File: src/rtl/fetch_pc.sv
// Fetch program counter and single-entry instruction buffer, one request in flight.
// Optional FETCH_MISALIGN_CHK_EN adds a sticky misaligned-redirect flag.
module fetch_pc #(
  parameter logic [63:0] RESET_PC = 64'h0000_0000_8000_0000
) (
  input  logic        clk,
  input  logic        rst_n,
  input  logic        redirect_valid,
  input  logic [63:0] redirect_pc,
  output logic        ireq_valid,
  output logic [63:0] ireq_addr,
  input  logic        ireq_ready,
  input  logic        iresp_valid,
  input  logic [31:0] iresp_data,
  output logic        inst_valid,
  output logic [31:0] inst,
  output logic [63:0] inst_pc,
  input  logic        inst_ready,
  output logic        misalign_err
);

  typedef enum logic [2:0] {IDLE, REQ, WAIT, HOLD, DRAIN} state_t;

  state_t      state, state_nxt;
  logic [63:0] pc, pc_nxt;
  logic        capture;
  logic        redirect_taken;
  logic [63:0] target;

  assign target         = {redirect_pc[63:2], 2'b00};
  assign redirect_taken = redirect_valid && (state != IDLE);

  always_ff @(posedge clk or negedge rst_n) begin
    if (!rst_n) begin
      state   <= IDLE;
      pc      <= RESET_PC;
      inst    <= '0;
      inst_pc <= '0;
    end else begin
      state <= state_nxt;
      pc    <= pc_nxt;
      if (capture) begin
        inst    <= iresp_data;
        inst_pc <= pc;
      end
    end
  end

  // Redirect wins over every handshake; DRAIN absorbs the response of a stale request.
  always_comb begin
    state_nxt = state;
    pc_nxt    = pc;
    capture   = 1'b0;
    case (state)
      IDLE: state_nxt = REQ;
      REQ: begin
        if (redirect_valid) begin
          pc_nxt    = target;
          state_nxt = ireq_ready ? DRAIN : REQ;
        end else if (ireq_ready) begin
          state_nxt = WAIT;
        end
      end
      WAIT: begin
        if (redirect_valid) begin
          pc_nxt    = target;
          state_nxt = iresp_valid ? REQ : DRAIN;
        end else if (iresp_valid) begin
          capture   = 1'b1;
          state_nxt = HOLD;
        end
      end
      HOLD: begin
        if (redirect_valid) begin
          pc_nxt    = target;
          state_nxt = REQ;
        end else if (inst_ready) begin
          pc_nxt    = pc + 64'd4;
          state_nxt = REQ;
        end
      end
      DRAIN: begin
        if (redirect_valid) pc_nxt = target;
        if (iresp_valid) state_nxt = REQ;
      end
      default: state_nxt = IDLE;
    endcase
  end

  assign ireq_valid = (state == REQ);
  assign inst_valid = (state == HOLD);
  assign ireq_addr  = pc;

`ifdef FETCH_MISALIGN_CHK_EN
  logic err_q;
  always_ff @(posedge clk or negedge rst_n) begin
    if (!rst_n) err_q <= 1'b0;
    else if (redirect_taken && (redirect_pc[1:0] != 2'b00)) err_q <= 1'b1;
  end
  assign misalign_err = err_q;
`else
  logic unused_redirect;
  assign unused_redirect = redirect_taken ^ (^redirect_pc[1:0]);
  assign misalign_err    = 1'b0;
`endif

endmodule

File: config.mk
export PLATFORM = asap7
export DESIGN_NAME = fetch_pc
export DESIGN_NICKNAME = d
export VERILOG_FILES = /design/src/rtl/fetch_pc.sv
export SDC_FILE = /design/constraint.sdc
export NUM_CORES = 1
export LEC_CHECK = 0
export ABC_CLOCK_PERIOD_IN_PS = 730
export BUFFER_PORTS_ARGS = -buffer_cell BUFx4_ASAP7_75t_R
export CORE_AREA = 1 1 21.7 15.7
export CORNER = WC
export CTS_BUF_LIST = BUFx4_ASAP7_75t_R
export DETAILED_ROUTE_END_ITERATION = 7
export DIE_AREA = 0 0 22.7 16.7
export PLACE_DENSITY = 0.78
export SLEW_MARGIN = 20
export SYNTH_ARGS = -nofsm -noshare
export SYNTH_HDL_FRONTEND = slang
export SYNTH_SLANG_ARGS = --single-unit
File: constraint.sdc
# times in ps, capacitances in fF
create_clock -name clk -period 730 [get_ports clk]
set_input_delay 109.5 -clock clk [delete_from_list [all_inputs] [get_ports clk]]
set_output_delay 109.5 -clock clk [all_outputs]
set_load 2 [all_outputs]
[Word level (Yosys, flattened, before mapping)]
Cells that the tools add are included.
Operators by class
  add/sub/neg operators: 1
  eq/ne operators: 9
  muxes and demuxes: 17
  reduce and logical (&&, ||, !) cells: 5
Operator list (count)
  two-way mux 64 bit: 3
  one-hot mux 64 bit (2 select lines): 1
  adder 64 x 3 -> 64 bit (second input constant): 1
  two-way mux 3 bit: 9
  one-hot mux 3 bit (5 select lines): 1
  == test 3 x 2 -> 1 bit (second input constant): 2
  inequality test 3 x 2 -> 1 bit (second input constant): 2
  AND reduction 4 bit: 1
  == test 3 x 1 -> 1 bit (second input constant): 1
  == test 3 bit (second input constant): 1
  logical NOT 3 bit: 1
  two-way mux 1 bit: 3
  inequality test 3 bit (second input constant): 1
  AND reduction 3 bit: 1
  OR reduction 3 bit: 1
  inequality test 2 x 1 -> 1 bit (second input constant): 1
  inequality test 2 bit (second input constant): 1
  nonzero test 2 bit: 1
Word-level totals
  register bits: 163
  input bits: 102

[Logic depth before layout (Yosys ltp)]
Gate-level depths: netlist of run 1.
  depth in word-level cells: 4
  mapped depth: 9
  depth with buffers taken out: 6

[Worst setup path before layout of run 1]
OpenSTA, ideal clock, no wires.
  path type: reg2reg
  start point: reg pc[5], in the netlist ireq_addr[5]
  end point: reg pc[39], in the netlist ireq_addr[39]
  library setup time: 41.4 ps
  arrival time: 550.8 ps
  slack: 137.9 ps
  cell stages (with the launch flop): 10
  buffers on the path: 3
  period minus slack after synthesis: 592.1 ps
  path through: DFFASRHQNx1 OR5x1 BUFx6f OR4x1 BUFx6f OR3x2 BUFx6f OR4x1 AO21x1 AOI22x1
Between the ends
  longest elaborated chain between the ends: 4
Ends and longest elaborated chain
  from (decl): RTL line 25  | logic [63:0] pc, pc_nxt;
  from (signal assigned): RTL line 41  | pc <= pc_nxt;
  adder 64 x 3 -> 64 bit: RTL line 78  | pc_nxt = pc + 64'd4;
  two-way mux 64 bit: RTL line 77  | end else if (inst_ready) begin
  two-way mux 64 bit: RTL line 74  | if (redirect_valid) begin
  one-hot mux 64 bit (2 select lines): RTL line 54  | case (state)
No other way between the ends. The select of a mux whose other input is x is not followed.
A chain may end at the register's enable or synchronous reset.

[Final worst setup path of run 1]
  start point: reg pc[6], in the netlist ireq_addr[6]
  end point: reg pc[54], in the netlist ireq_addr[54]
The elaborated chain is that of the path after synthesis.

==> results.md, run 1 <==
- Status: finished, final reports clean
- Max-slew violation count: 0
- # DRC: 0
- Critical path cell sequence: OR5x1 > OR4x1 > OR3x1 > BUFx2 > OR4x1 > OA21x2 > OA21x2
- Buf/Inv on CP: 1
- Input/output buffers: between 200 and 300
- Initial core utilization: between 40% and 50%
- Post-synthesis simple-gate area fraction: around 20%
- M2 Wirelength: between 1 and 1.5 mm
- Synthesis-to-finish area growth: 26.2%
- Synth Instances: 989
- Number of buffers created by CTS: 17
- Die Height: about 17 µm
- Pwr dens: about 7400 nW/µm²
- Root Buffer: BUFx4
- First-pass GRT wire length: ~5.2 mm
- Crit path required time: roughly 840 ps
- Fraction of layout instances using a drive strength above 1: between 30 and 40%
- Vias: 10.8k
- RSZ-0062 raised after global routing: no
- Vias in the first global route: roughly 9.7k
- Setup crit end kind: register
- Max Freq: ~1.6 GHz
- Sum of negative setup slack: 0 ps
- Yosys top cell area share: 45.5%
- Setup violators final: 0
- Crit path max-delay family: simple AND/OR/NAND/NOR gates
- Synth top area cells: DFFASRHQNx1 45%, OA21x2 7.5%, AO21x1 6.3%
- Flops & latches, synth: around 160
- M4 WL post-DR: 469 µm
- Detail Route Antenna Nets: 0
- DPL Wire Length: 2.50 mm
- Clock-pin slew on the worst setup and hold paths: about 38 ps
- Synthesized area: 133 µm²
- Leakage power: roughly 1600 nW
- WP depth: 7
- Largest family of logic cells by synthesized area: compound AO/OA/AOI/OAI gates
- Top Ports: ~270
- Register area share after synthesis: between 40% and 50%
- Overall Global Routing Usage: a little over a tenth
- CP max stage delay: 125 ps
- Max Root-Sink Buffers: 2
- Initial DRC count: 308
- Final cell count without fillers: ~1.5k
- Wire per inst: ~2.3 µm
- Yosys top cell by area: DFFASRHQNx1
- Tmin final: roughly 630 ps
- Post-route design area: about 170 µm²
- Worst r2r path cells: 7
- Dpl cell area: between 150 and 200 µm²
- FP Rows: 54
- Mean post-synth cell area: 0.134 µm²
- Clock Latency Late Sink: 115 ps
- Fillcell total: about 1.6k
- Post-synth ARST share: between 90% and 100%
- DR WL M3: roughly 1.5 mm
- Rel. slew slack: 28.2%
- Die Area: ~380 µm²
- Core Util, Final: about 56%
- Largest net degree at the start of global routing: between 70 and 80
- Maximum vdd drop: between 2000 and 3000 µV
- Crit path DAT: around 740 ps
- Top_reg_cell synth: DFFASRHQNx1
- Compound-Gate Fraction of Synth Area: between 20% and 30%
- GPL Wtd Cong: 0.554
- Cts repair resizes: 0
- Max_cap viols: 0
- Final setup skew: about 9.1 ps
- Die W: between 20 and 25 µm
- Area share of xor/xnor cells in the synthesized design: 0%
- # diodes: 0
- TritonCTS clock tree: built
- CP max-delay cell: DFFASRHQNx1
- Hold crit path type: primary input to async pin
- Final Cycle Share: between 80% and 90%
- WS Path Type: register to register
- Worst-Margin Slew: 230 ps
- WL final: between 3 and 4 mm
- Clock Sinks: roughly 160
- Synth unique cells: 34
- H-tree Lvls: 4
- Yosys warning total: 1
- Via density: between 7 and 8
- Crit path max fanout: 10
- Worst setup SP type: register
- Router iterations before antenna repair: 4
- Cells after DPL: around 1.5k
- # nets final: roughly 1.5k
- Adder-Cell Fraction of Synth Area: 0%
- Final hold vios: 0
- Grt ovf: 0
- Core ar.: 301 µm²
cells in the final DEF (no fill, tap or decap), drive strengths merged, types with 6 or more instances in the layout:
cell | Yosys | routed
INV | 163 | 176
TIEHI | 1 | 159
OAI21 | 41 | 41
OA21 | 98 | 98
AND3 | 12 | 12
AND2 | 37 | 37
DFFASRHQN | 159 | 159
AOI22 | 35 | 35
OR4 | 52 | 52
NOR2 | 6 | 6
OR2 | 32 | 32
OR3 | 41 | 41
OR5 | 21 | 21
NAND2 | 74 | 74
AO21 | 96 | 96
OAI22 | 11 | 11
BUF | 87 | 298
final timing paths:
check | startpoint | end | slack, ps
setup reg to reg | ireq_addr[6] | ireq_addr[54] | 103
min in group clk | redirect_pc[25] | ireq_addr[25] | 34
hold reg to reg | inst[3] | inst[3] | 102
max in group asynchronous | rst_n | inst_pc[39] | 518
hold / removal | rst_n | inst[4] | 20
setup / recovery | ireq_addr[6] | ireq_addr[54] | 103
timing repair:
item / CTS / global route
setup buffers: 0 / 0
hold buffers: 1 / 0
endpoints found under the hold margin: 2 / 0
area by class of cell:
type	count	area, µm²	share of cell area [%]
Sequential cell	159	60.3	36.0
Multi-Input combinational cell	578	58.5	34.9
Timing Repair Buffer	281	28.5	17.0
Tie cell	164	7.17	4.29
Inverter	163	7.13	4.26
Tap cell	108	3.15	1.88
Clock buffer	17	1.74	1.04
Clock inverter	13	0.933	0.558
synth_stat cells, types with 6 or more instances:
cell type and number:
NAND2x1 74, AND3x1 12, BUFx2 82, AO21x1 96, AND2x2 37, OR3x1 39, OAI21x1 41, AOI22x1 35
OAI22x1 11, NOR2x1 6, OR2x2 31, OR4x1 51, DFFASRHQNx1 159, INVx1 163, OA21x2 98, OR5x1 21
through the flow:
stage / setup slack (ps) / hold WS [ps] / total power, W
finish: 103 / 19.9 / 0.00125
global route: 92.1 / 9.37 / 0.00129
CTS: 112 / 19.6 / 0.00125
detailed placement: 116 / 102 / 0.00114
global placement: 119 / 102 / 0.00113
floorplan: 138 / 66.7 / 0.000897
registers in the layout, summed over array words and instances (netlist names):
signal	cells
inst_pc	62
ireq_addr	62
inst	32
state	3
kinds of logic (layout without fill, tap and decap cells):
group                  after synthesis  in the layout
flip-flops                         159            159
AND/OR/NAND/NOR                    278            278
other                                2            164
AO/OA/AOI/OAI                      300            300
buffers and inverters              250            474
report_power, final:
| part | leakage, nW | internal [W] | switching [W] |
|---|---|---|---|
| Combinational | 1160 | 0.000354 | 0.000313 |
| Clock | 41.5 | 0.0000380 | 0.0000737 |
| Sequential | 402 | 0.000363 | 0.000102 |
layer usage:
| layer | vias to the layer above | part of all wire [%] | track usage [%] |
|---|---|---|---|
| M7 | - | 0 | 0 |
| M6 | 0 | 0 | 0 |
| M5 | 2 | 5.5 | 3.61 |
| M4 | 205 | 14 | 4.73 |
| M3 | 855 | 43 | 18.7 |
| M2 | 5839 | 37 | 26.7 |
| M1 | 3903 | - | - |
(Power assumes the default switching activity.)
==> run 2, diff against run 1 <==
Settings changed: CTS_BUF_LIST BUFx4_ASAP7_75t_R to BUFx16f_ASAP7_75t_R, CTS_CLUSTER_SIZE from default to 30.
==> results.md, run 2 (synthesis gave the netlist of run 1 again) <==
- Status: finished, final reports clean
- Final setup skew: ~8.1 ps
- Area of the multi-input gates: ~58 µm²
- Core ar.: 301 µm²
- Pwr dens: 7930 nW/µm²
- First-pass GRT wire length: 5.26 mm
- M4 WL post-DR: 480 µm
- Final hold vios: 0
- Clock-pin slew on the worst setup and hold paths: approximately 18 ps
- Most frequent cells in the layout: 256 x BUFx4, 163 x INVx1, 159 x DFFASRHQNx1, 159 x TIEHIx1, 98 x OA21x2
- FP Rows: 54
- Clock Latency Late Sink: around 84 ps
- Worst-Margin Slew: roughly 230 ps
- Wire per inst: about 2.3 µm
- Crit path required time: approximately 800 ps
- Fillcell total: around 1.6k
- WHS: between 30 and 40 ps
- Crit path DAT: 694 ps
- Synthesis-to-finish area growth: 28.9%
- Overall Global Routing Usage: ~11%
- Fraction of layout instances using a drive strength above 1: 35.7%
- Tot Pwr: between 0.001 and 0.0015 W
- Via density: about 7.3
- CP startpoint: ireq_addr[2]
- # diodes: 0
- Detail Route Antenna Nets: 0
- DPL Wire Length: 2.50 mm
- Vias in the first global route: approximately 9.7k
- Tmin final: 624 ps
- WL final: about 3.4 mm
- Largest net degree at the start of global routing: 72
- TritonCTS clock tree: built
- Max Root-Sink Buffers: 2
- Setup crit end kind: register
- Die Area: 379 µm²
- Input/output buffers: approximately 260
- Router iterations before antenna repair: 4
- Initial DRC count: ~330
- Sequential cell area: 60.3 µm²
- Worst r2r src: ireq_addr[2]
- Max-slew violation count: 0
- # DRC: 0
- Hold crit path type: primary input to async pin
- Root Buffer: BUFx16f
- Number of buffers created by CTS: 17
- Initial core utilization: ~44%
- Dpl cell area: 165 µm²
- WS Path Type: register to register
- Leakage power: 1700 nW
- Commonest non-fill, non-tap cell in the layout: BUFx4
- Crit path max fanout: 10
- Max Freq: 1.60 GHz
- Vias: 10.8k
- Max_cap viols: 0
- Post-route design area: around 170 µm²
- # nets final: ~1.5k
- M2 Wirelength: ~1.3 mm
- Final Cycle Share: about 85%
- Hold buffers post-CTS: 0
- Postcts setup bufs: 0
- Die W: roughly 23 µm
- Clock Sinks: ~160
- GPL Wtd Cong: about 0.55
- RSZ-0062 raised after global routing: no
- Setup violators final: 0
- Cts repair resizes: 0
- Grt ovf: 0
- H-tree Lvls: 4
- Sum of negative setup slack: 0 ps
- Worst setup SP type: register
- Worst r2r path cells: 7
- Top Ports: roughly 270
- Maximum vdd drop: 2710 µV
- DR WL M3: approximately 1.5 mm
- Rel. slew slack: roughly 28%
- Die Height: around 17 µm
run 2: cell types whose count changed in the layout (fill, tap and decap cells not counted), sizes merged:
cell,delta
BUF,-1
run 2: through the flow:
stage / util [%] / cells / worst slack, ps
3_5_place_dp: 54.7 / 1452 / 116
2_1_floorplan: - / 1151 / 138
6_report: 56.8 / 1482 / 106
4_1_cts: 56.8 / 1482 / 109
3_3_place_gp: 54.7 / 1452 / 119
5_1_grt: 56.8 / 1482 / 89.8
run 2: worst paths after layout:
kind	end	slack, ps
worst max-delay path	ireq_addr[42]	106
worst min-delay path	inst[4]	32
worst max register to register	ireq_addr[42]	106
worst min register to register	inst[3]	102
max in group asynchronous	inst_pc[45]	492
min in group clk	ireq_addr[20]	71
run 2: routing by layer:
layer	vias to the layer above	global-route usage, %	share of wire, %
M7	-	0	0
M6	0	0	0
M5	2	3.80	5.4
M4	199	4.63	14
M3	873	19.0	44
M2	5843	26.9	37
M1	3901	-	-
run 2: critical path, cell delays in order, from the launching register on:
cell and delay [ps]:
DFFASRHQNx1 123, OR5x1 113, OR4x1 82, OR3x1 94
BUFx2 66, OR4x1 60, OA21x2 29, OA21x2 37
run 2: layout make-up:
| type | instances | share of cell area (%) |
|---|---|---|
| clock inverter | 13 | 0.546 |
| timing repair buffer | 280 | 16.6 |
| multi-input combinational | 578 | 34.2 |
| clock buffer | 17 | 3.19 |
| inverter | 163 | 4.17 |
| sequential | 159 | 35.3 |
| tie | 164 | 4.20 |
| tap | 108 | 1.84 |
run 2: report_power, final:
group	total, W	internal (W)	switching, W
registers	0.000469	0.000366	0.000103
clock network	0.000218	0.000129	0.0000883
logic	0.000669	0.000354	0.000314
total	0.00136	0.000849	0.000505
==> run 3, diff against run 2 <==
Settings changed: ABC_CLOCK_PERIOD_IN_PS 730 to 520, CORE_AREA 1 1 21.7 15.7 to 2 2 22.7 16.7, DIE_AREA 0 0 22.7 16.7 to 0 0 24.7 18.7, PLACE_DENSITY 0.78 to 0.8, SKIP_LAST_GASP from default to 1.
Clock period 730 ps to 520 ps, I/O delays scaled along.
==> results.md, run 3 (synthesis gave the netlist of run 1 again) <==
- Input/output buffers: 257
- Die Height: about 19 µm
- Commonest non-fill, non-tap cell in the layout: BUFx4
- TritonCTS clock tree: built
- Clock Latency Late Sink: 83 ps
- Max Root-Sink Buffers: 2
- WHS: about 19 ps
- Vias in the first global route: 10.2k
- Max Freq: 1.85 GHz
- CP max-delay cell: OR5x1
- WS Path Type: register to register
- # DRC: 0
- Worst r2r path cells: 8
- Status: finished with violations
- WP depth: 8
- Die Area: approximately 460 µm²
- Overall Global Routing Usage: just under 10%
- Reg power frac: between 20% and 30%
- Wire per inst: 2.45 µm
- Crit path top cell by count: BUFx3
- Final setup skew: between 7 and 8 ps
- Failing checks: negative setup slack
- Pwr dens: ~11000 nW/µm²
- Crit path max-delay family: simple AND/OR/NAND/NOR gates
- Detail Route Antenna Nets: 0
- Number of buffers created by CTS: 17
- Leakage power: between 1500 and 2000 nW
- GPL Wtd Cong: approximately 0.58
- Fillcell total: 1588
- Fraction of layout instances using a drive strength above 1: 40.7%
- Core ar.: between 200 and 300 µm²
- Sum of negative setup slack: -131 ps
- Final hold vios: 0
- M4 WL post-DR: slightly above 600 µm
- Cells after DPL: 1560
- Clock Sinks: around 160
- Via density: 7.18
- Final worst setup slack: -19.5 ps
- Worst R2R End: ireq_addr[54]
- Setup violators final: 14
- Hold crit path type: primary input to async pin
- Grt ovf: 0
- Most frequent cells in the layout: 256 x BUFx4, 164 x INVx1, 159 x DFFASRHQNx1, 159 x TIEHIx1, 106 x BUFx2
- DR WL M3: 1.67 mm
- WL final: a little under 4 mm
- Sw frac: 37.1%
- Synthesis-to-finish area growth: 36.0%
- Setup crit end kind: register
- Crit path DAT: ~590 ps
- Initial core utilization: around 45%
- Crit path max fanout: 6
- Root Buffer: BUFx16f
- Max-slew violation count: 0
- Final cell count without fillers: approximately 1.6k
- Crit path required time: ~570 ps
- Max_cap viols: 0
- Initial DRC count: 220
- Buf/Inv on CP: 2
- Internal: 0.00125 W
- CP max stage delay: 104 ps
- M2 Wirelength: roughly 1.3 mm
- Top Ports: around 270
- H-tree Lvls: 4
- Sw Pwr: between 0.0007 and 0.0008 W
- End point of the critical path: ireq_addr[54]
- Clock-pin slew on the worst setup and hold paths: between 15 and 20 ps
- Worst setup SP type: register
- Critical path cell sequence: OR5x1 > OR4x1 > OR3x1 > BUFx3 > BUFx3 > OAI21x1 > AO21x1 > OA21x2
- Router iterations before antenna repair: 4
- # nets final: 1581
- Area of the multi-input gates: slightly below 60 µm²
- CP startpoint: ireq_addr[2]
- # diodes: 0
- Largest net degree at the start of global routing: between 80 and 90
- Worst R2R Setup Slack: -19 ps
- Worst-Margin Slew: 212 ps
- Sequential cell area: ~60 µm²
- RSZ-0062 raised after global routing: yes
- Final Cycle Share: 104%
- Vias: 11.5k
- Comb pwr share: between 50% and 60%
- Tmin final: about 540 ps
- Maximum vdd drop: 3960 µV
- Worst r2r src: ireq_addr[2]
- Rel. slew slack: between 30 and 40%
- DP Worst Slack: -7.24 ps
- Clock share of power: 15.3%
- FP Rows: between 50 and 60
- Die W: 24.7 µm
- First-pass GRT wire length: approximately 5.8 mm
- DPL Wire Length: 3.06 mm
==> run 3: cell types whose count changed in the layout (fill, tap and decap cells not counted), sizes merged <==
cell,previous run,this run
BUF,297,412
OR3,41,42
==> run 3: metal layers <==
layer | GRT usage (%) | vias up | part of all wire (%)
M1 | - | 4135 | -
M2 | 22.5 | 6201 | 34
M3 | 17.5 | 905 | 43
M4 | 5.37 | 212 | 16
M5 | 3.90 | 2 | 6.9
M6 | 0 | 0 | 0.20
M7 | 0 | - | 0
==> run 3: worst min path at each step <==
stage,start,endpoint,slack (ps),cells after the start
final,rst_n,inst_pc[38],19,1
after CTS,rst_n,inst_pc[38],25,1
after detailed placement,inst[13],inst[13],102,2
after global routing,rst_n,inst_pc[35],19,1
after global placement,inst[1],inst[1],102,2
after floorplan,rst_n,ireq_addr[31],35,0
==> run 3: stage by stage <==
stage	area, µm²	utilization [%]	total power (W)
floorplan	140	-	0.00126
global placement	173	58.7	0.00168
detailed placement	173	58.7	0.00169
CTS	180	60.9	0.00200
global route	180	61.1	0.00207
finish	180	61.1	0.00199
==> run 3: area by class of cell <==
class / count / area share (%)
Clock buffer: 17 / 3.02
Clock inverter: 13 / 0.526
Inverter: 163 / 3.95
Multi-Input combinational cell: 579 / 32.5
Sequential cell: 159 / 33.4
Tap cell: 106 / 1.71
Tie cell: 164 / 3.98
Timing Repair Buffer: 395 / 20.9
==> run 3: what timing repair did <==
action                                  CTS  global route
endpoints found under the setup margin    9            26
gates cloned                              0             1
pin swaps                                 4            19
resized for setup                         0             8
setup buffers                             1             4
hold buffers                              0             0
==> run 3: power groups by stage <==
stage / clock network, W / logic (W) / registers, W
2_1_floorplan: 0 / 0.000658 / 0.000602
3_3_place_gp: 0 / 0.00109 / 0.000592
3_5_place_dp: 0 / 0.00110 / 0.000595
4_1_cts: 0.000308 / 0.00110 / 0.000591
5_1_grt: 0.000319 / 0.00115 / 0.000598
6_report: 0.000305 / 0.00110 / 0.000591
==> run 3: worst reg2reg max path: stages, from the launching register on <==
cell and delay (ps):
DFFASRHQNx1 89, OR5x1 104, OR4x1 83, OR3x1 70, BUFx3 47, BUFx3 30, OAI21x1 16, AO21x1 33
OA21x2 33
